==> src/rtl/spi_slave.sv <==
// SPI target controller: oversamples SCLK/CS_N/MOSI on clk_i, deserialises MOSI
// into an RX FIFO and serialises bytes from a TX FIFO onto MISO.
// Supports CPOL/CPHA modes 0-3 and MSB- or LSB-first bit order.
module spi_slave #(
    parameter int unsigned RX_BUFFER_SIZE = 16,
    parameter int unsigned TX_BUFFER_SIZE = 16,
    parameter int unsigned SYNC_STAGES    = 2
) (
    input  logic       clk_i,
    input  logic       rst_n_i,
    input  logic       sclk_i,
    input  logic       cs_n_i,
    input  logic       mosi_i,
    output logic       miso_o,
    output logic       miso_oe_o,
    input  logic       clock_pol_i,
    input  logic       clock_pha_i,
    input  logic       bit_order_i,
    input  logic       tx_write_i,
    input  logic [7:0] tx_data_i,
    output logic       tx_full_o,
    input  logic       rx_read_i,
    output logic [7:0] rx_data_o,
    output logic       rx_empty_o,
    input  logic       clear_errors_i,
    output logic       rx_overrun_o,
    output logic       tx_underrun_o,
    output logic       busy_o,
    output logic       frame_done_o,
    output logic       interrupt_o
);

    localparam int unsigned RX_AW = $clog2(RX_BUFFER_SIZE);
    localparam int unsigned TX_AW = $clog2(TX_BUFFER_SIZE);
    localparam logic [RX_AW:0] RX_DEPTH = (RX_AW + 1)'(RX_BUFFER_SIZE);
    localparam logic [TX_AW:0] TX_DEPTH = (TX_AW + 1)'(TX_BUFFER_SIZE);

    typedef enum logic {IDLE, ACTIVE} state_t;

    // pin synchronisers and edge history
    logic [SYNC_STAGES-1:0] sclk_sync, cs_sync, mosi_sync;
    logic                   sclk_hist, cs_hist;
    logic                   sclk_s, cs_s, mosi_s;

    // frame state
    state_t     state;
    logic       cpol_q, cpha_q, order_q;
    logic [2:0] bit_cnt;
    logic       load_pending;
    logic [7:0] tx_shift, rx_shift;
    logic       rx_push;
    logic [7:0] rx_byte;

    // FIFO storage
    logic [7:0]       rx_mem [RX_BUFFER_SIZE];
    logic [RX_AW-1:0] rx_wr, rx_rd;
    logic [RX_AW:0]   rx_count;
    logic [7:0]       tx_mem [TX_BUFFER_SIZE];
    logic [TX_AW-1:0] tx_wr, tx_rd;
    logic [TX_AW:0]   tx_count;

    // decoded events
    logic       sclk_rise, sclk_fall, cs_fall, cs_rise;
    logic       lead_edge, trail_edge, sample_edge, shift_edge;
    logic       frame_start, frame_end, do_sample, do_shift, byte_done;
    logic       tx_load, tx_pop, tx_empty, tx_wr_en;
    logic       load_order;
    logic [7:0] load_byte, rx_next;
    logic       rx_full, rx_wr_en, rx_pop;

    assign sclk_s = sclk_sync[SYNC_STAGES-1];
    assign cs_s   = cs_sync[SYNC_STAGES-1];
    assign mosi_s = mosi_sync[SYNC_STAGES-1];

    assign sclk_rise = sclk_s & ~sclk_hist;
    assign sclk_fall = ~sclk_s & sclk_hist;
    assign cs_fall   = ~cs_s & cs_hist;
    assign cs_rise   = cs_s & ~cs_hist;

    assign lead_edge   = cpol_q ? sclk_fall : sclk_rise;
    assign trail_edge  = cpol_q ? sclk_rise : sclk_fall;
    assign sample_edge = cpha_q ? trail_edge : lead_edge;
    assign shift_edge  = cpha_q ? lead_edge : trail_edge;

    assign frame_start = (state == IDLE) & cs_fall;
    assign frame_end   = (state == ACTIVE) & cs_rise;
    assign do_sample   = (state == ACTIVE) & ~cs_rise & sample_edge;
    assign do_shift    = (state == ACTIVE) & ~cs_rise & shift_edge;
    assign byte_done   = do_sample & (bit_cnt == 3'd7);

    // CPHA=0 needs its first bit on MISO before the first edge, so it loads at frame start
    assign tx_load    = (frame_start & ~clock_pha_i) | (do_shift & load_pending);
    assign tx_pop     = tx_load & ~tx_empty;
    assign load_byte  = tx_empty ? 8'hFF : tx_mem[tx_rd];
    assign load_order = frame_start ? bit_order_i : order_q;
    assign rx_next    = order_q ? {mosi_s, rx_shift[7:1]} : {rx_shift[6:0], mosi_s};

    assign tx_full_o   = (tx_count == TX_DEPTH);
    assign tx_empty    = (tx_count == '0);
    assign tx_wr_en    = tx_write_i & ~tx_full_o;
    assign rx_full     = (rx_count == RX_DEPTH);
    assign rx_empty_o  = (rx_count == '0);
    assign rx_wr_en    = rx_push & ~rx_full;
    assign rx_pop      = rx_read_i & ~rx_empty_o;
    assign rx_data_o   = rx_mem[rx_rd];
    assign interrupt_o = ~rx_empty_o | rx_overrun_o | tx_underrun_o;

    // bring asynchronous SPI pins into the clk_i domain and keep one cycle of history
    always_ff @(posedge clk_i or negedge rst_n_i) begin
        if (!rst_n_i) begin
            sclk_sync <= '0;
            cs_sync   <= '1;
            mosi_sync <= '0;
            sclk_hist <= 1'b0;
            cs_hist   <= 1'b1;
        end else begin
            sclk_sync <= {sclk_sync[SYNC_STAGES-2:0], sclk_i};
            cs_sync   <= {cs_sync[SYNC_STAGES-2:0], cs_n_i};
            mosi_sync <= {mosi_sync[SYNC_STAGES-2:0], mosi_i};
            sclk_hist <= sclk_s;
            cs_hist   <= cs_s;
        end
    end

    // frame FSM: mode latching, TX shift/load, RX sampling and registered pin outputs
    always_ff @(posedge clk_i or negedge rst_n_i) begin
        if (!rst_n_i) begin
            state        <= IDLE;
            cpol_q       <= 1'b0;
            cpha_q       <= 1'b0;
            order_q      <= 1'b0;
            bit_cnt      <= '0;
            load_pending <= 1'b0;
            tx_shift     <= '0;
            rx_shift     <= '0;
            rx_push      <= 1'b0;
            rx_byte      <= '0;
            miso_o       <= 1'b0;
            miso_oe_o    <= 1'b0;
            busy_o       <= 1'b0;
            frame_done_o <= 1'b0;
        end else begin
            frame_done_o <= 1'b0;
            // a completed byte is pushed even if CS_N rises right after it
            rx_push      <= byte_done;
            if (byte_done) begin
                rx_byte <= rx_next;
            end
            case (state)
                IDLE: begin
                    if (frame_start) begin
                        state        <= ACTIVE;
                        cpol_q       <= clock_pol_i;
                        cpha_q       <= clock_pha_i;
                        order_q      <= bit_order_i;
                        busy_o       <= 1'b1;
                        miso_oe_o    <= 1'b1;
                        bit_cnt      <= '0;
                        load_pending <= clock_pha_i;
                        if (tx_load) begin
                            tx_shift <= load_byte;
                            miso_o   <= load_order ? load_byte[0] : load_byte[7];
                        end
                    end
                end
                ACTIVE: begin
                    if (frame_end) begin
                        state        <= IDLE;
                        busy_o       <= 1'b0;
                        miso_oe_o    <= 1'b0;
                        miso_o       <= 1'b0;
                        bit_cnt      <= '0;
                        load_pending <= 1'b0;
                        frame_done_o <= 1'b1;
                    end else begin
                        if (do_shift) begin
                            if (load_pending) begin
                                tx_shift     <= load_byte;
                                miso_o       <= load_order ? load_byte[0] : load_byte[7];
                                load_pending <= 1'b0;
                            end else begin
                                tx_shift <= order_q ? {1'b0, tx_shift[7:1]} : {tx_shift[6:0], 1'b0};
                                miso_o   <= order_q ? tx_shift[1] : tx_shift[6];
                            end
                        end
                        if (do_sample) begin
                            rx_shift <= rx_next;
                            bit_cnt  <= bit_cnt + 3'd1;
                            if (bit_cnt == 3'd7) begin
                                load_pending <= 1'b1;
                            end
                        end
                    end
                end
                default: state <= IDLE;
            endcase
        end
    end

    // sticky error flags; a fresh error beats a simultaneous clear
    always_ff @(posedge clk_i or negedge rst_n_i) begin
        if (!rst_n_i) begin
            rx_overrun_o  <= 1'b0;
            tx_underrun_o <= 1'b0;
        end else begin
            if (rx_push && rx_full) begin
                rx_overrun_o <= 1'b1;
            end else if (clear_errors_i) begin
                rx_overrun_o <= 1'b0;
            end
            if (tx_load && tx_empty) begin
                tx_underrun_o <= 1'b1;
            end else if (clear_errors_i) begin
                tx_underrun_o <= 1'b0;
            end
        end
    end

    // TX FIFO storage (contents are only read while occupied)
    always_ff @(posedge clk_i) begin
        if (tx_wr_en) begin
            tx_mem[tx_wr] <= tx_data_i;
        end
    end

    // TX FIFO pointers and occupancy
    always_ff @(posedge clk_i or negedge rst_n_i) begin
        if (!rst_n_i) begin
            tx_wr    <= '0;
            tx_rd    <= '0;
            tx_count <= '0;
        end else begin
            if (tx_wr_en) begin
                tx_wr <= tx_wr + 1'b1;
            end
            if (tx_pop) begin
                tx_rd <= tx_rd + 1'b1;
            end
            case ({tx_wr_en, tx_pop})
                2'b10:   tx_count <= tx_count + 1'b1;
                2'b01:   tx_count <= tx_count - 1'b1;
                default: tx_count <= tx_count;
            endcase
        end
    end

    // RX FIFO storage, cleared so the head reads zero out of reset
    always_ff @(posedge clk_i or negedge rst_n_i) begin
        if (!rst_n_i) begin
            rx_mem <= '{default: '0};
        end else if (rx_wr_en) begin
            rx_mem[rx_wr] <= rx_byte;
        end
    end

    // RX FIFO pointers and occupancy
    always_ff @(posedge clk_i or negedge rst_n_i) begin
        if (!rst_n_i) begin
            rx_wr    <= '0;
            rx_rd    <= '0;
            rx_count <= '0;
        end else begin
            if (rx_wr_en) begin
                rx_wr <= rx_wr + 1'b1;
            end
            if (rx_pop) begin
                rx_rd <= rx_rd + 1'b1;
            end
            case ({rx_wr_en, rx_pop})
                2'b10:   rx_count <= rx_count + 1'b1;
                2'b01:   rx_count <= rx_count - 1'b1;
                default: rx_count <= rx_count;
            endcase
        end
    end

endmodule

==> config.mk <==
export PLATFORM = ihp-sg13g2
export DESIGN_NAME = spi_slave
export DESIGN_NICKNAME = d
export VERILOG_FILES = /design/src/rtl/spi_slave.sv
export SDC_FILE = /design/constraint.sdc
export NUM_CORES = 1
export LEC_CHECK = 0
export ABC_AREA = 1
export BUFFER_PORTS_ARGS = -buffer_cell sg13g2_buf_2
export CORE_MARGIN = 18
export CORE_UTILIZATION = 44
export CTS_BUF_LIST = sg13g2_buf_2
export DETAILED_ROUTE_END_ITERATION = 10
export PLACE_DENSITY = 0.66
export SYNTH_ARGS = -nofsm -noshare
export SYNTH_HDL_FRONTEND = slang
export SYNTH_SLANG_ARGS = --single-unit
export TNS_END_PERCENT = 100
==> constraint.sdc <==
create_clock -name clk_i -period 2.2 [get_ports clk_i]
set_input_delay 0.11 -clock clk_i [delete_from_list [all_inputs] [get_ports clk_i]]
set_output_delay 0.11 -clock clk_i [all_outputs]
set_load 0.05 [all_outputs]
* After elaboration in Yosys (flattened, before gate mapping) *
Memories as Yosys holds them, arrays and structs flattened.
Index checks and enable logic that the tools add are counted.

storage, ports and cells
  memories kept = 1
  logic and storage cells = 170
  output and inout port bits = 17
  input port bits = 19
  bits in writable memories = 128
  register bits after elaboration = 200

memories
  memory  depth  width  read ports  clocked after Yosys merged registers in  write ports  line  source
  tx_mem  16     8      1           0                                        1            58    logic [7:0] tx_mem [TX_BUFFER_SIZE];

operators by class
  equality and inequality tests = 14
  reductions and logical operators = 15
  order comparisons = 3
  bitwise logic cells = 33
  $add $sub $neg = 9
  mux-type cells = 53

operator list
  kind                                                      count
  bitwise mux 128 bit                                       1
  2-to-1 mux 8 bit                                          11
  binary-select mux 8 bit (select 4 bit)                    1
  demux 8 bit (select 4 bit)                                1
  2-to-1 mux 1 bit                                          28
  case mux 5 bit (2 select lines)                           2
  adder 4 x 1 -> 4 bit, second input constant               4
  AND 1 bit                                                 16
  case mux 8 bit (2 select lines)                           1
  inverter 1 bit                                            12
  adder 5 x 1 -> 5 bit, second input constant               2
  equality test 5 bit, second input constant                2
  greater-or-equal comparator 5 bit, second input constant  2
  zero test 5 bit                                           2
  inverter 4 -> 5 bit                                       2
  subtractor 5 x 1 -> 5 bit, second input constant          2
  2-to-1 mux 3 bit                                          3
  case mux 1 bit (2 select lines)                           4
  nonzero test 2 bit                                        4
  inequality test 2 bit, second input constant              3
  inequality test 3 x 1 -> 1 bit, second input constant     2
  case mux 3 bit (2 select lines)                           1
  AND reduction 2 bit                                       3
  AND reduction 3 bit                                       2
  9 further kinds                                           16

* Logic depth before layout (Yosys ltp) *
Gate-level depths: netlist of run 1.

  depth in word-level cells = 10
  mapped depth = 16
  depth with buffers taken out = 15

* Worst setup path before layout of run 1 *
Ideal clock, no wire load.

  path type = register to register
  start = reg rx_count[0]
  end = reg rx_count[4]
  buffers on the path = 1
  library setup time = 0.123 ns
  data required time = 2.077 ns
  period minus slack after synthesis = 1.423 ns
  arrival time = 1.300 ns
  setup slack = 0.777 ns
  stages on the path, launching flop included = 15
  cells stage by stage = dfrbpq_1 -> buf_4 -> inv_4 -> nand3_1 -> nor2_2 -> nor2b_2 -> nand2_2 -> xnor2_1 -> nand2_1 -> o21ai_1 -> o21ai_1 -> nand2b_1 -> nand2_1 -> nand2_1 -> xnor2_1

between the ends
  longest elaborated chain between the ends = 5
  elaborated cells on any way between the ends = 12
  classes of those cells = add/sub: 2; eq/ne: 3; mux: 1; bitwise: 4; reduce/logical: 2

ends and longest elaborated chain
  what                                                                   line  source
  start: declaration                                                     57    logic [RX_AW:0] rx_count;
  start signal: assignment                                               270   2'b10: rx_count <= rx_count + 1'b1;
  start signal: assignment                                               271   2'b01: rx_count <= rx_count - 1'b1;
  start signal: assignment                                               272   default: rx_count <= rx_count;
  zero test 5 bit *                                                      102   assign rx_empty_o = (rx_count == '0);
  net rx_empty_o                                                         24    output logic rx_empty_o,
  inverter 1 bit *                                                       104   assign rx_pop = rx_read_i & ~rx_empty_o;
  AND 1 bit *                                                            104
  equality test 2 x 1 -> 1 bit or equality test 2 bit (tied branches)    269   case ({rx_wr_en, rx_pop})
  case mux 5 bit (2 select lines) or nonzero test 2 bit (tied branches)  --

Mark *: on every way through the listed nets, which the timed path passes. The rest lies on a longest branch.
A chain may end at the register's enable or synchronous reset.

* Final worst setup path of run 1 *
  start = reg rx_rd[1]
  end = out rx_data_o[4]

between the ends
  longest elaborated chain between the ends = 4

ends and longest elaborated chain
  what                                                  line  source
  start: declaration                                    56    logic [RX_AW-1:0] rx_wr, rx_rd;
  start signal: assignment                              267   rx_rd <= rx_rd + 1'b1;
  inverter 4 -> 5 bit (implied by the code)             105   assign rx_data_o = rx_mem[rx_rd];
  binary-select mux 8 bit (select 4 bit)                105
  2-to-1 mux 8 bit (implied by the code) (2 in series)  105
  end: declaration                                      23    output logic [7:0] rx_data_o,

No other way between the ends. The select of a mux whose other input is x is not followed.

==> results.sh, run 1 <==
export IMPL_status="complete, but fails checks"
export IMPL_failed_checks="fanout limit"
export IMPL_irDropWorstVdd_mv=9.364
export IMPL_route_detailed_drc=0
export IMPL_startpoint="rx_rd[1]"
export IMPL_crit_slowest_cell="dfrbpq_1"
export IMPL_ys_flop_type="dfrbpq_1"
export IMPL_finalCritPeriodShare_pct=91.77
export IMPL_synth_seq_cells=328
export IMPL_cts_buffers=97
export IMPL_antenna_found_initial=1
export IMPL_drv_slew=0
export IMPL_hpwlAfterDp_um=41280
export IMPL_routed_via_count=12957
export IMPL_netlist_area_um2=27950
export IMPL_cp_arrival_ns=1.91
export IMPL_clockBufferDepth=3
export IMPL_drtAntennaViolNets=0
export IMPL_avgSynthCellArea_um2=16.32
export IMPL_drt_initial_drc_count=774
export IMPL_gr_total_overflow=0
export IMPL_nets=2111
export IMPL_path_max_fanout=8
export IMPL_drt_pass1_iter_count=4
export IMPL_clock_sinks=328
export IMPL_dieArea_um2=82960
export IMPL_cts_tree="built"
export IMPL_drive_above_1_share_pct=9.771
export IMPL_min_from="tx_data_i[7]"
export IMPL_finalCriticalPeriod_ns=2.019
export IMPL_critical_path_top_delay_family="buffers and inverters"
export IMPL_die_height_um=288.0
export IMPL_synthCells=1713
export IMPL_htreeDepth=4
export IMPL_wl_per_cell_um=25.81
export IMPL_maxCapViolCount=0
export IMPL_grt_pass1_vias=13195
export IMPL_power_density_nw_per_um2=572.4
export IMPL_setup_viol=0
export IMPL_drt_total_wl_um=55210
export IMPL_path_cells="inv_1, nor2_2, buf_1, buf_1, a22oi_1, nand3_1, nand3_1, nand2_1, buf_2"
export IMPL_fin_worst_skew_ns=0.05048
export IMPL_final_setup_tns_ns=0
export IMPL_p_switching_uw=5216
export IMPL_synthDistinctLibCells=33
export IMPL_area_growth_syn_to_layout_pct=12.07
export IMPL_fmax_mhz=495.3
export IMPL_max_stage_delay_ns=0.22
export IMPL_start_util_pct=44.54
export IMPL_diodes=0
export IMPL_path_clk_slew_ns=0.07
export IMPL_netlist_top_cells_count="375 x nand2_1, 328 x dfrbpq_1, 306 x o21ai_1"
export IMPL_io_pins=36
export IMPL_whs_ns=0.1467
export IMPL_clock_power_share_pct=13.8
export IMPL_combinationalPowerShare_pct=26.5
export IMPL_drv_fanout=1
export IMPL_yosysMostFrequentCell="nand2_1"
export IMPL_clk_latency_ns=0.55
export IMPL_power_leakage_uw=2.086
export IMPL_taps=0
export IMPL_required_ns=2.09
export IMPL_synth_top_area_cell="dfrbpq_1"
export IMPL_yosysTopAreaCellShare_pct=57.49
export IMPL_n_fill_cell=3687
export IMPL_ys_seq_area_share_pct=57.49
export IMPL_timing_rr_start="tx_rd[1]"
export IMPL_fp_dieW_um=288.0
export IMPL_intPower_uw=12710
export IMPL_viasPerCell=6.058
export IMPL_crit_type="reg2out"
export IMPL_grt_max_degree=17
export IMPL_place_gp_congestion=0.4899
export IMPL_core_um2=62750
export IMPL_hold_viol=0
export IMPL_ys_warn_count=1
export IMPL_portBuffers=35
export IMPL_p_seq_share_pct=59.7
export IMPL_rsz0062_at_grt="yes"
export IMPL_hp_class="in2reg"
export IMPL_cp_num_buf_inv=4
export IMPL_switching_share_pct=29.09
export IMPL_tightestPinTransition_ns=0.4836
export IMPL_critical_path_startpoint_type="flip-flop"
export IMPL_utilization_pct=49.92
export IMPL_yosys_top_cells_area="dfrbpq_1 57%, o21ai_1 9.9%, nand2_1 9.7%"
export IMPL_end_kind="output pin"
export IMPL_row_count=66
export IMPL_grt_use_total_pct=8.656
export IMPL_grt_pass1_wl_um=86280
export IMPL_relSlewSlack_pct=80.71
export IMPL_ctsRootBufferMaster="buf_2"
per-stage QoR:
step	cells	area (µm²)	power [µW]	setup slack (ns)
finish	2139	31320	17930	0.1812
global route	2139	31320	18910	-0.04907
CTS	2135	31230	17890	0.04331
detailed placement	1971	29770	15490	0.4816
global placement	1971	29770	15380	0.5094
floorplan	1840	28870	13930	0.7774
layer usage:
metal | up-vias | routed length [µm] | GRT usage (%) | share of wire (%)
Metal4 | 14 | 1911 | 0.1542 | 3.5
Metal1 | 6643 | - | - | -
Metal3 | 335 | 25320 | 14.44 | 46
Metal2 | 5965 | 27940 | 20.67 | 51
Metal5 | - | 41 | 0 | 0.074
power groups by stage:
stage	clock network (µW)	logic (µW)	registers, µW
floorplan	0	3350	10600
global placement	0	4570	10800
detailed placement	0	4660	10800
CTS	2490	4700	10700
global route	2780	5330	10800
finish	2470	4760	10700
registers in the layout, indices dropped and copies added (netlist names), 3 cells and up:
name	count
rx_byte	8
rx_wr	4
rx_count	5
tx_mem	128
rx_rd	4
rx_shift	8
tx_shift	8
tx_count	5
bit_cnt	3
rx_mem	128
tx_wr	4
tx_rd	4
cell families after synthesis:
family	synth area share, %
buffers and inverters	4.914
DFF	57.49
muxes	0.1298
AOI/OAI and AO/OA	13.78
and+or+nand+nor	22.67
xor gates and xnor gates	0.9868
other	0.02597
layout make-up:
cell class                      instances  area, µm²  share of cell area (%)
Sequential cell                       328      16070                   51.30
Multi-Input combinational cell       1195      10500                   33.53
Timing Repair Buffer                  261       2194                   7.003
Tie cell                              128      929.0                   2.966
Clock buffer                           97      880.0                   2.809
Inverter                               81      466.3                   1.489
Clock inverter                         49      283.0                  0.9036
cell usage in the layout (no fill, tap or decap):
cell type	netlist	routed
a21o_1	6	6
a21oi_1	61	61
a21oi_2	2	2
a221oi_1	10	10
a22oi_1	25	25
and3_1	1	1
buf_1	70	192
buf_2	29	143
buf_8	1	1
dfrbpq_1	328	328
dlygate4sd3_1	0	22
inv_1	73	113
inv_2	6	14
inv_4	2	3
mux2_1	2	2
nand2_1	375	375
nand2_2	28	28
nand2b_1	120	120
nand2b_2	2	2
nand3_1	165	165
nand3b_1	2	2
nand4_1	3	3
nor2_1	39	38
nor2_2	6	7
nor2b_1	7	7
nor2b_2	1	1
nor3_1	7	7
nor3_2	7	7
nor4_2	1	1
o21ai_1	306	306
tiehi	1	128
xnor2_1	18	18
xor2_1	1	1
worst reg2reg max path, stage by stage (launching register included):
cell and delay [ns]:
dfrbpq_1 0.21, inv_1 0.13, nor2_1 0.25, buf_1 0.23, buf_1 0.19, a221oi_1 0.18
a22oi_1 0.17, nand2_1 0.08, nand3_1 0.05, nand3_1 0.08, o21ai_1 0.05
worst paths after layout:
kind | end | slack, ns | depth (start not counted)
worst max-delay path | rx_data_o[4] | 0.18 | 9
worst min-delay path | tx_mem[1][7] | 0.15 | 4
worst max register to register | tx_shift[6] | 0.46 | 10
worst min register to register | cs_hist | 0.20 | 0
max in group asynchronous | sclk_sync[0] | 1.26 | 6
min in group asynchronous | rx_mem[55] | 0.32 | 3
timing repair:
item                       CTS  global route
setup buffers                0             0
hold endpoints to repair    68             4
gates resized for setup      0            11
setup endpoints to repair    0             8
hold buffers                18             4
(Power assumes the default switching activity.)
==> run 2: changes to the inputs <==
CORE_MARGIN = 24   (was 18)
==> run 2 against run 1 <==
Compared with the run above: via count down 1.8%; the run still ends with fanout limit unresolved; clock-buffer cell count unchanged; combinational power about the same; core utilization down 0.13 points; die area up 8.5%; total power down 0.28%; clock power about the same; sequential power about the same; global-route usage down 0.83 points.
==> results.sh, run 2 (same netlist as run 1, synthesis figures left out) <==
export IMPL_fin_worst_skew_ns=0.05256
export IMPL_nets=2114
export IMPL_finalCriticalPeriod_ns=2.031
export IMPL_drive_above_1_share_pct=9.831
export IMPL_gr_total_overflow=0
export IMPL_power_density_nw_per_um2=571.2
export IMPL_startpoint="rx_rd[0]"
export IMPL_drt_total_wl_um=54070
export IMPL_final_setup_tns_ns=0
export IMPL_n_fill_cell=3711
export IMPL_crit_type="reg2out"
export IMPL_wl_per_cell_um=25.31
export IMPL_area_growth_syn_to_layout_pct=12.00
export IMPL_multi_input_area_um2=10500
export IMPL_clockBufferDepth=3
export IMPL_maxCapViolCount=0
export IMPL_irDropWorstVdd_mv=10.33
export IMPL_postLayoutCellArea_um2=31300
export IMPL_end_kind="output pin"
export IMPL_diodes=0
export IMPL_finalWorstSetupSlack_ns=0.1689
export IMPL_tightestPinTransition_ns=0.4427
export IMPL_power_leakage_uw=2.087
export IMPL_viasPerCell=5.956
export IMPL_fp_dieW_um=300.0
export IMPL_relSlewSlack_pct=82.35
export IMPL_p_seq_share_pct=59.6
export IMPL_core_um2=62870
export IMPL_dpl_instance_area_um2=29760
export IMPL_route_detailed_drc=0
export IMPL_portBuffers=35
export IMPL_htreeDepth=4
export IMPL_drv_fanout=1
export IMPL_start_util_pct=44.46
export IMPL_critical_path_top_delay_family="buffers and inverters"
export IMPL_cts_buffers=97
export IMPL_rsz0062_at_grt="no"
export IMPL_row_count=66
export IMPL_setup_viol=0
export IMPL_pre_cts_ws_ns=0.5077
export IMPL_hp_class="in2reg"
export IMPL_hold_viol=0
export IMPL_final_common_cell="nand2_1"
export IMPL_hpwlAfterDp_um=39910
export IMPL_critical_path_startpoint_type="flip-flop"
export IMPL_drv_slew=0
export IMPL_timing_rr_start="tx_count[0]"
export IMPL_path_clk_slew_ns=0.05
export IMPL_failed_checks="fanout limit"
export IMPL_layout_common_cells="375 x nand2_1, 328 x dfrbpq_1, 306 x o21ai_1"
export IMPL_finalPower_uw=17880
export IMPL_drtAntennaViolNets=0
export IMPL_finalCritPeriodShare_pct=92.32
export IMPL_place_gp_congestion=0.5015
export IMPL_combinationalPowerShare_pct=26.6
export IMPL_required_ns=2.09
export IMPL_max_stage_delay_ns=0.26
export IMPL_grt_pass1_vias=12901
export IMPL_switching_share_pct=28.91
export IMPL_drt_initial_drc_count=722
export IMPL_largest_registers="rx_mem (128), tx_mem (128)"
export IMPL_routed_via_count=12721
export IMPL_fmax_mhz=492.4
export IMPL_io_pins=36
export IMPL_antenna_found_initial=1
export IMPL_clock_sinks=328
export IMPL_register_area_um2=16070
export IMPL_status="complete, but fails checks"
export IMPL_grt_max_degree=17
export IMPL_path_cells="buf_2, inv_1, buf_2, buf_2, nand2b_1, nand3_1, a21o_1, a22oi_1, buf_4"
export IMPL_crit_slowest_cell="dfrbpq_1"
export IMPL_clk_latency_ns=0.54
export IMPL_cp_num_buf_inv=5
export IMPL_ctsRootBufferMaster="buf_2"
export IMPL_path_max_fanout=8
export IMPL_p_switching_uw=5169
export IMPL_drt_pass1_iter_count=5
export IMPL_cts_tree="built"
export IMPL_min_from="clock_pol_i"
export IMPL_die_height_um=300.0
export IMPL_cp_common_cell="buf_2"
export IMPL_intPower_uw=12710
export IMPL_taps=0
export IMPL_cp_arrival_ns=1.92
export IMPL_dieArea_um2=90020
export IMPL_clock_power_share_pct=13.7
export IMPL_grt_pass1_wl_um=84050
export IMPL_grt_use_total_pct=7.830
run 2: changes by cell type in the layout (fill, tap and decap cells not counted), sizes merged:
cell / previous run / this run
buf: 336 / 339
inv: 130 / 124
run 2: what timing repair did:
action / CTS / global route
setup buffers: 0 / 4
hold buffers: 18 / 4
pin swaps: 0 / 1
resized for setup: 1 / 9
setup endpoints to repair: 4 / 8
hold endpoints to repair: 53 / 4
run 2: metrics by stage:
step | cells | utilization, % | hold WS (ns)
after floorplan | 1840 | - | 0.1422
after detailed placement | 1970 | 47.33 | 0.1842
final | 2136 | 49.79 | 0.1708
after CTS | 2128 | 49.60 | 0.03061
after global routing | 2136 | 49.79 | 0.08322
after global placement | 1970 | 47.33 | 0.1852
run 2: power by group through the flow:
| stage | combinational (µW) | clock (µW) | sequential [µW] |
|---|---|---|---|
| floorplan | 3350 | 0 | 10600 |
| global placement | 4590 | 0 | 10800 |
| detailed placement | 4660 | 0 | 10800 |
| CTS | 4720 | 2450 | 10700 |
| global route | 5320 | 2740 | 10800 |
| finish | 4760 | 2460 | 10700 |
run 2: layer usage:
layer / track usage (%) / wire length (µm) / up-vias
Metal2: 18.84 / 27790 / 5891
Metal4: 0.07166 / 1517 / 2
Metal3: 12.97 / 24750 / 198
Metal1: - / - / 6630
Metal5: 0 / 18 / -
run 2: path summary, 6_finish.rpt:
kind                       slack [ns]            to  cells after the start
min in group asynchronous        0.33    rx_mem[62]                      3
hold / removal                   0.17        cpol_q                      4
hold reg to reg                  0.19    cs_sync[1]                      0
max in group asynchronous        1.16    rx_mem[68]                      5
setup / recovery                 0.17  rx_data_o[0]                      9
setup reg to reg                 0.45   tx_count[3]                     11
run 2: layout make-up:
type                       instances  area share (%)
tie                              128           2.968
sequential                       328           51.33
clock buffer                      97           2.811
timing repair buffer             264           7.048
inverter                          81           1.484
clock inverter                    43          0.7999
multi-input combinational       1195           33.56
run 2: worst reg2reg max path, stage delays in order (launching register included):
cell	delay, ns
dfrbpq_1	0.25
nor4_2	0.22
nand2_2	0.09
nand2_1	0.15
nand4_1	0.42
nor2_2	0.14
a21oi_2	0.07
nand2_2	0.05
nand3_1	0.07
nand2_1	0.06
nand2_2	0.05
nand2_2	0.03
==> run 3: changes to the inputs <==
SETUP_SLACK_MARGIN = 0.5   (was not set)
==> run 3 against run 2 <==
Compared with the run above: the run still ends with fanout limit unresolved; sequential share of layout area down 1.2 points; critical endpoint unchanged; flip-flop and latch count unchanged; die area unchanged; combinational power up 13%.
==> results.sh, run 3 (same netlist as run 1, synthesis figures left out) <==
export IMPL_clk_latency_ns=0.54
export IMPL_switching_share_pct=28.63
export IMPL_drtAntennaViolNets=0
export IMPL_critical_path_startpoint_type="flip-flop"
export IMPL_grt_use_total_pct=7.888
export IMPL_drt_total_wl_um=54420
export IMPL_path_cells="buf_8, inv_8, buf_16, buf_16, nand2b_1, nand3_1, a21o_1, a22oi_1, buf_8"
export IMPL_dieArea_um2=90020
export IMPL_maxCapViolCount=0
export IMPL_hpwlAfterDp_um=39910
export IMPL_die_height_um=300.0
export IMPL_path_max_fanout=7
export IMPL_irDropWorstVdd_mv=18.86
export IMPL_nets=2133
export IMPL_start_util_pct=44.46
export IMPL_grt_max_degree=17
export IMPL_relSlewSlack_pct=83.36
export IMPL_place_gp_congestion=0.5015
export IMPL_fmax_mhz=565.1
export IMPL_cts_tree="built"
export IMPL_multi_input_area_um2=10610
export IMPL_grt_pass1_vias=13040
export IMPL_clock_sinks=328
export IMPL_ctsRootBufferMaster="buf_2"
export IMPL_end_kind="output pin"
export IMPL_critical_path_top_delay_family="buffers and inverters"
export IMPL_status="complete, but fails checks"
export IMPL_p_switching_uw=5303
export IMPL_finalCritPeriodShare_pct=80.43
export IMPL_portBuffers=35
export IMPL_register_area_um2=16070
export IMPL_hold_viol=0
export IMPL_layout_common_cells="359 x nand2_1, 326 x dfrbpq_1, 306 x o21ai_1"
export IMPL_use_metal2_pct=19.01
export IMPL_grt_busiest_layer="Metal2"
export IMPL_grt_use_metal3_pct=13.04
export IMPL_drt_initial_drc_count=727
export IMPL_fin_worst_skew_ns=0.04898
export IMPL_io_pins=36
export IMPL_taps=0
export IMPL_whs_ns=0.1655
export IMPL_routed_via_count=12912
export IMPL_row_count=66
export IMPL_crit_slowest_cell="dfrbpq_2"
export IMPL_path_clk_slew_ns=0.06
export IMPL_core_um2=62870
export IMPL_drt_pass1_iter_count=5
export IMPL_hp_class="in2reg"
export IMPL_antenna_found_initial=1
export IMPL_fp_dieW_um=300.0
export IMPL_htreeDepth=4
export IMPL_rsz0062_at_grt="yes"
export IMPL_final_common_cell="nand2_1"
export IMPL_failed_checks="fanout limit"
export IMPL_clockBufferDepth=3
export IMPL_intPower_uw=13210
export IMPL_drv_fanout=1
export IMPL_drive_above_1_share_pct=12.39
export IMPL_wl_per_cell_um=25.25
export IMPL_cts_buffers=97
export IMPL_min_from="tx_data_i[7]"
export IMPL_max_stage_delay_ns=0.24
export IMPL_n_fill_cell=3653
export IMPL_drv_slew=0
export IMPL_route_detailed_drc=0
export IMPL_clock_power_share_pct=13.2
export IMPL_largest_registers="rx_mem (128), tx_mem (128)"
export IMPL_tightestPinTransition_ns=0.4174
export IMPL_startpoint="rx_rd[0]"
export IMPL_power_leakage_uw=2.062
export IMPL_timing_rr_start="tx_count[0]"
export IMPL_grt_pass1_wl_um=84690
export IMPL_cp_arrival_ns=1.66
export IMPL_power_density_nw_per_um2=578.2
export IMPL_cp_num_buf_inv=5
export IMPL_viasPerCell=5.992
export IMPL_crit_type="reg2out"
export IMPL_required_ns=2.09
export IMPL_diodes=0
export IMPL_p_seq_share_pct=57.6
export IMPL_grtUsagemetal4_pct=0.07166
export IMPL_finalCriticalPeriod_ns=1.770
export IMPL_final_setup_tns_ns=0
export IMPL_area_growth_syn_to_layout_pct=14.59
export IMPL_gr_total_overflow=0
export IMPL_setup_viol=0
export IMPL_combinationalPowerShare_pct=29.1
[run 3: final timing paths]
kind | endpoint | slack [ns] | cells after the start
max in group asynchronous | rx_mem[68] | 1.17 | 5
setup reg to reg | tx_mem[2][1] | 0.61 | 9
hold / removal | tx_mem[5][7] | 0.17 | 4
setup / recovery | rx_data_o[0] | 0.43 | 9
min in group asynchronous | rx_mem[62] | 0.33 | 3
hold reg to reg | cs_sync[1] | 0.19 | 0
[run 3: tightest hold or removal path, delay by kind of cell]
kind,cells,cell delay [ns]
AOI/OAI and AO/OA,1,0.06
buffers and inverters,3,0.50
[run 3: layout make-up]
cell class	instances	share of cell area [%]
Clock buffer	97	2.748
Tie cell	128	2.901
Sequential cell	328	50.18
Timing Repair Buffer	283	8.724
Inverter	81	1.524
Clock inverter	43	0.7818
Multi-Input combinational cell	1195	33.14
[run 3: per-layer routing]
layer,routed length (µm),up-vias
Metal2,27940,5997
Metal5,14,-
Metal1,-,6674
Metal3,24840,239
Metal4,1626,2
[run 3: power groups by stage]
stage	logic (µW)	registers (µW)	clock network, µW
2_1_floorplan	3350	10600	0
3_3_place_gp	4590	10800	0
3_5_place_dp	4660	10800	0
4_1_cts	5250	10700	2450
5_1_grt	5960	10800	2740
6_report	5390	10700	2450
[run 3: per-stage QoR]
step           setup WS [ns]  util, %  cells  power (µW)  area (µm²)
4_1_cts               0.4311    50.53   2143       18370       31770
2_1_floorplan         0.7774        -   1840       13930       28870
5_1_grt               0.2900    50.94   2155       19480       32030
6_report              0.4304    50.94   2155       18520       32030
3_3_place_gp          0.5521    47.33   1970       15340       29760
3_5_place_dp          0.5077    47.33   1970       15450       29760
[run 3: what timing repair did]
action | CTS | global route
endpoints found under the setup margin | 9 | 76
hold buffers | 18 | 4
pin swaps | 19 | 13
hold endpoints to repair | 53 | 4
setup buffers | 15 | 8
resized for setup | 83 | 31
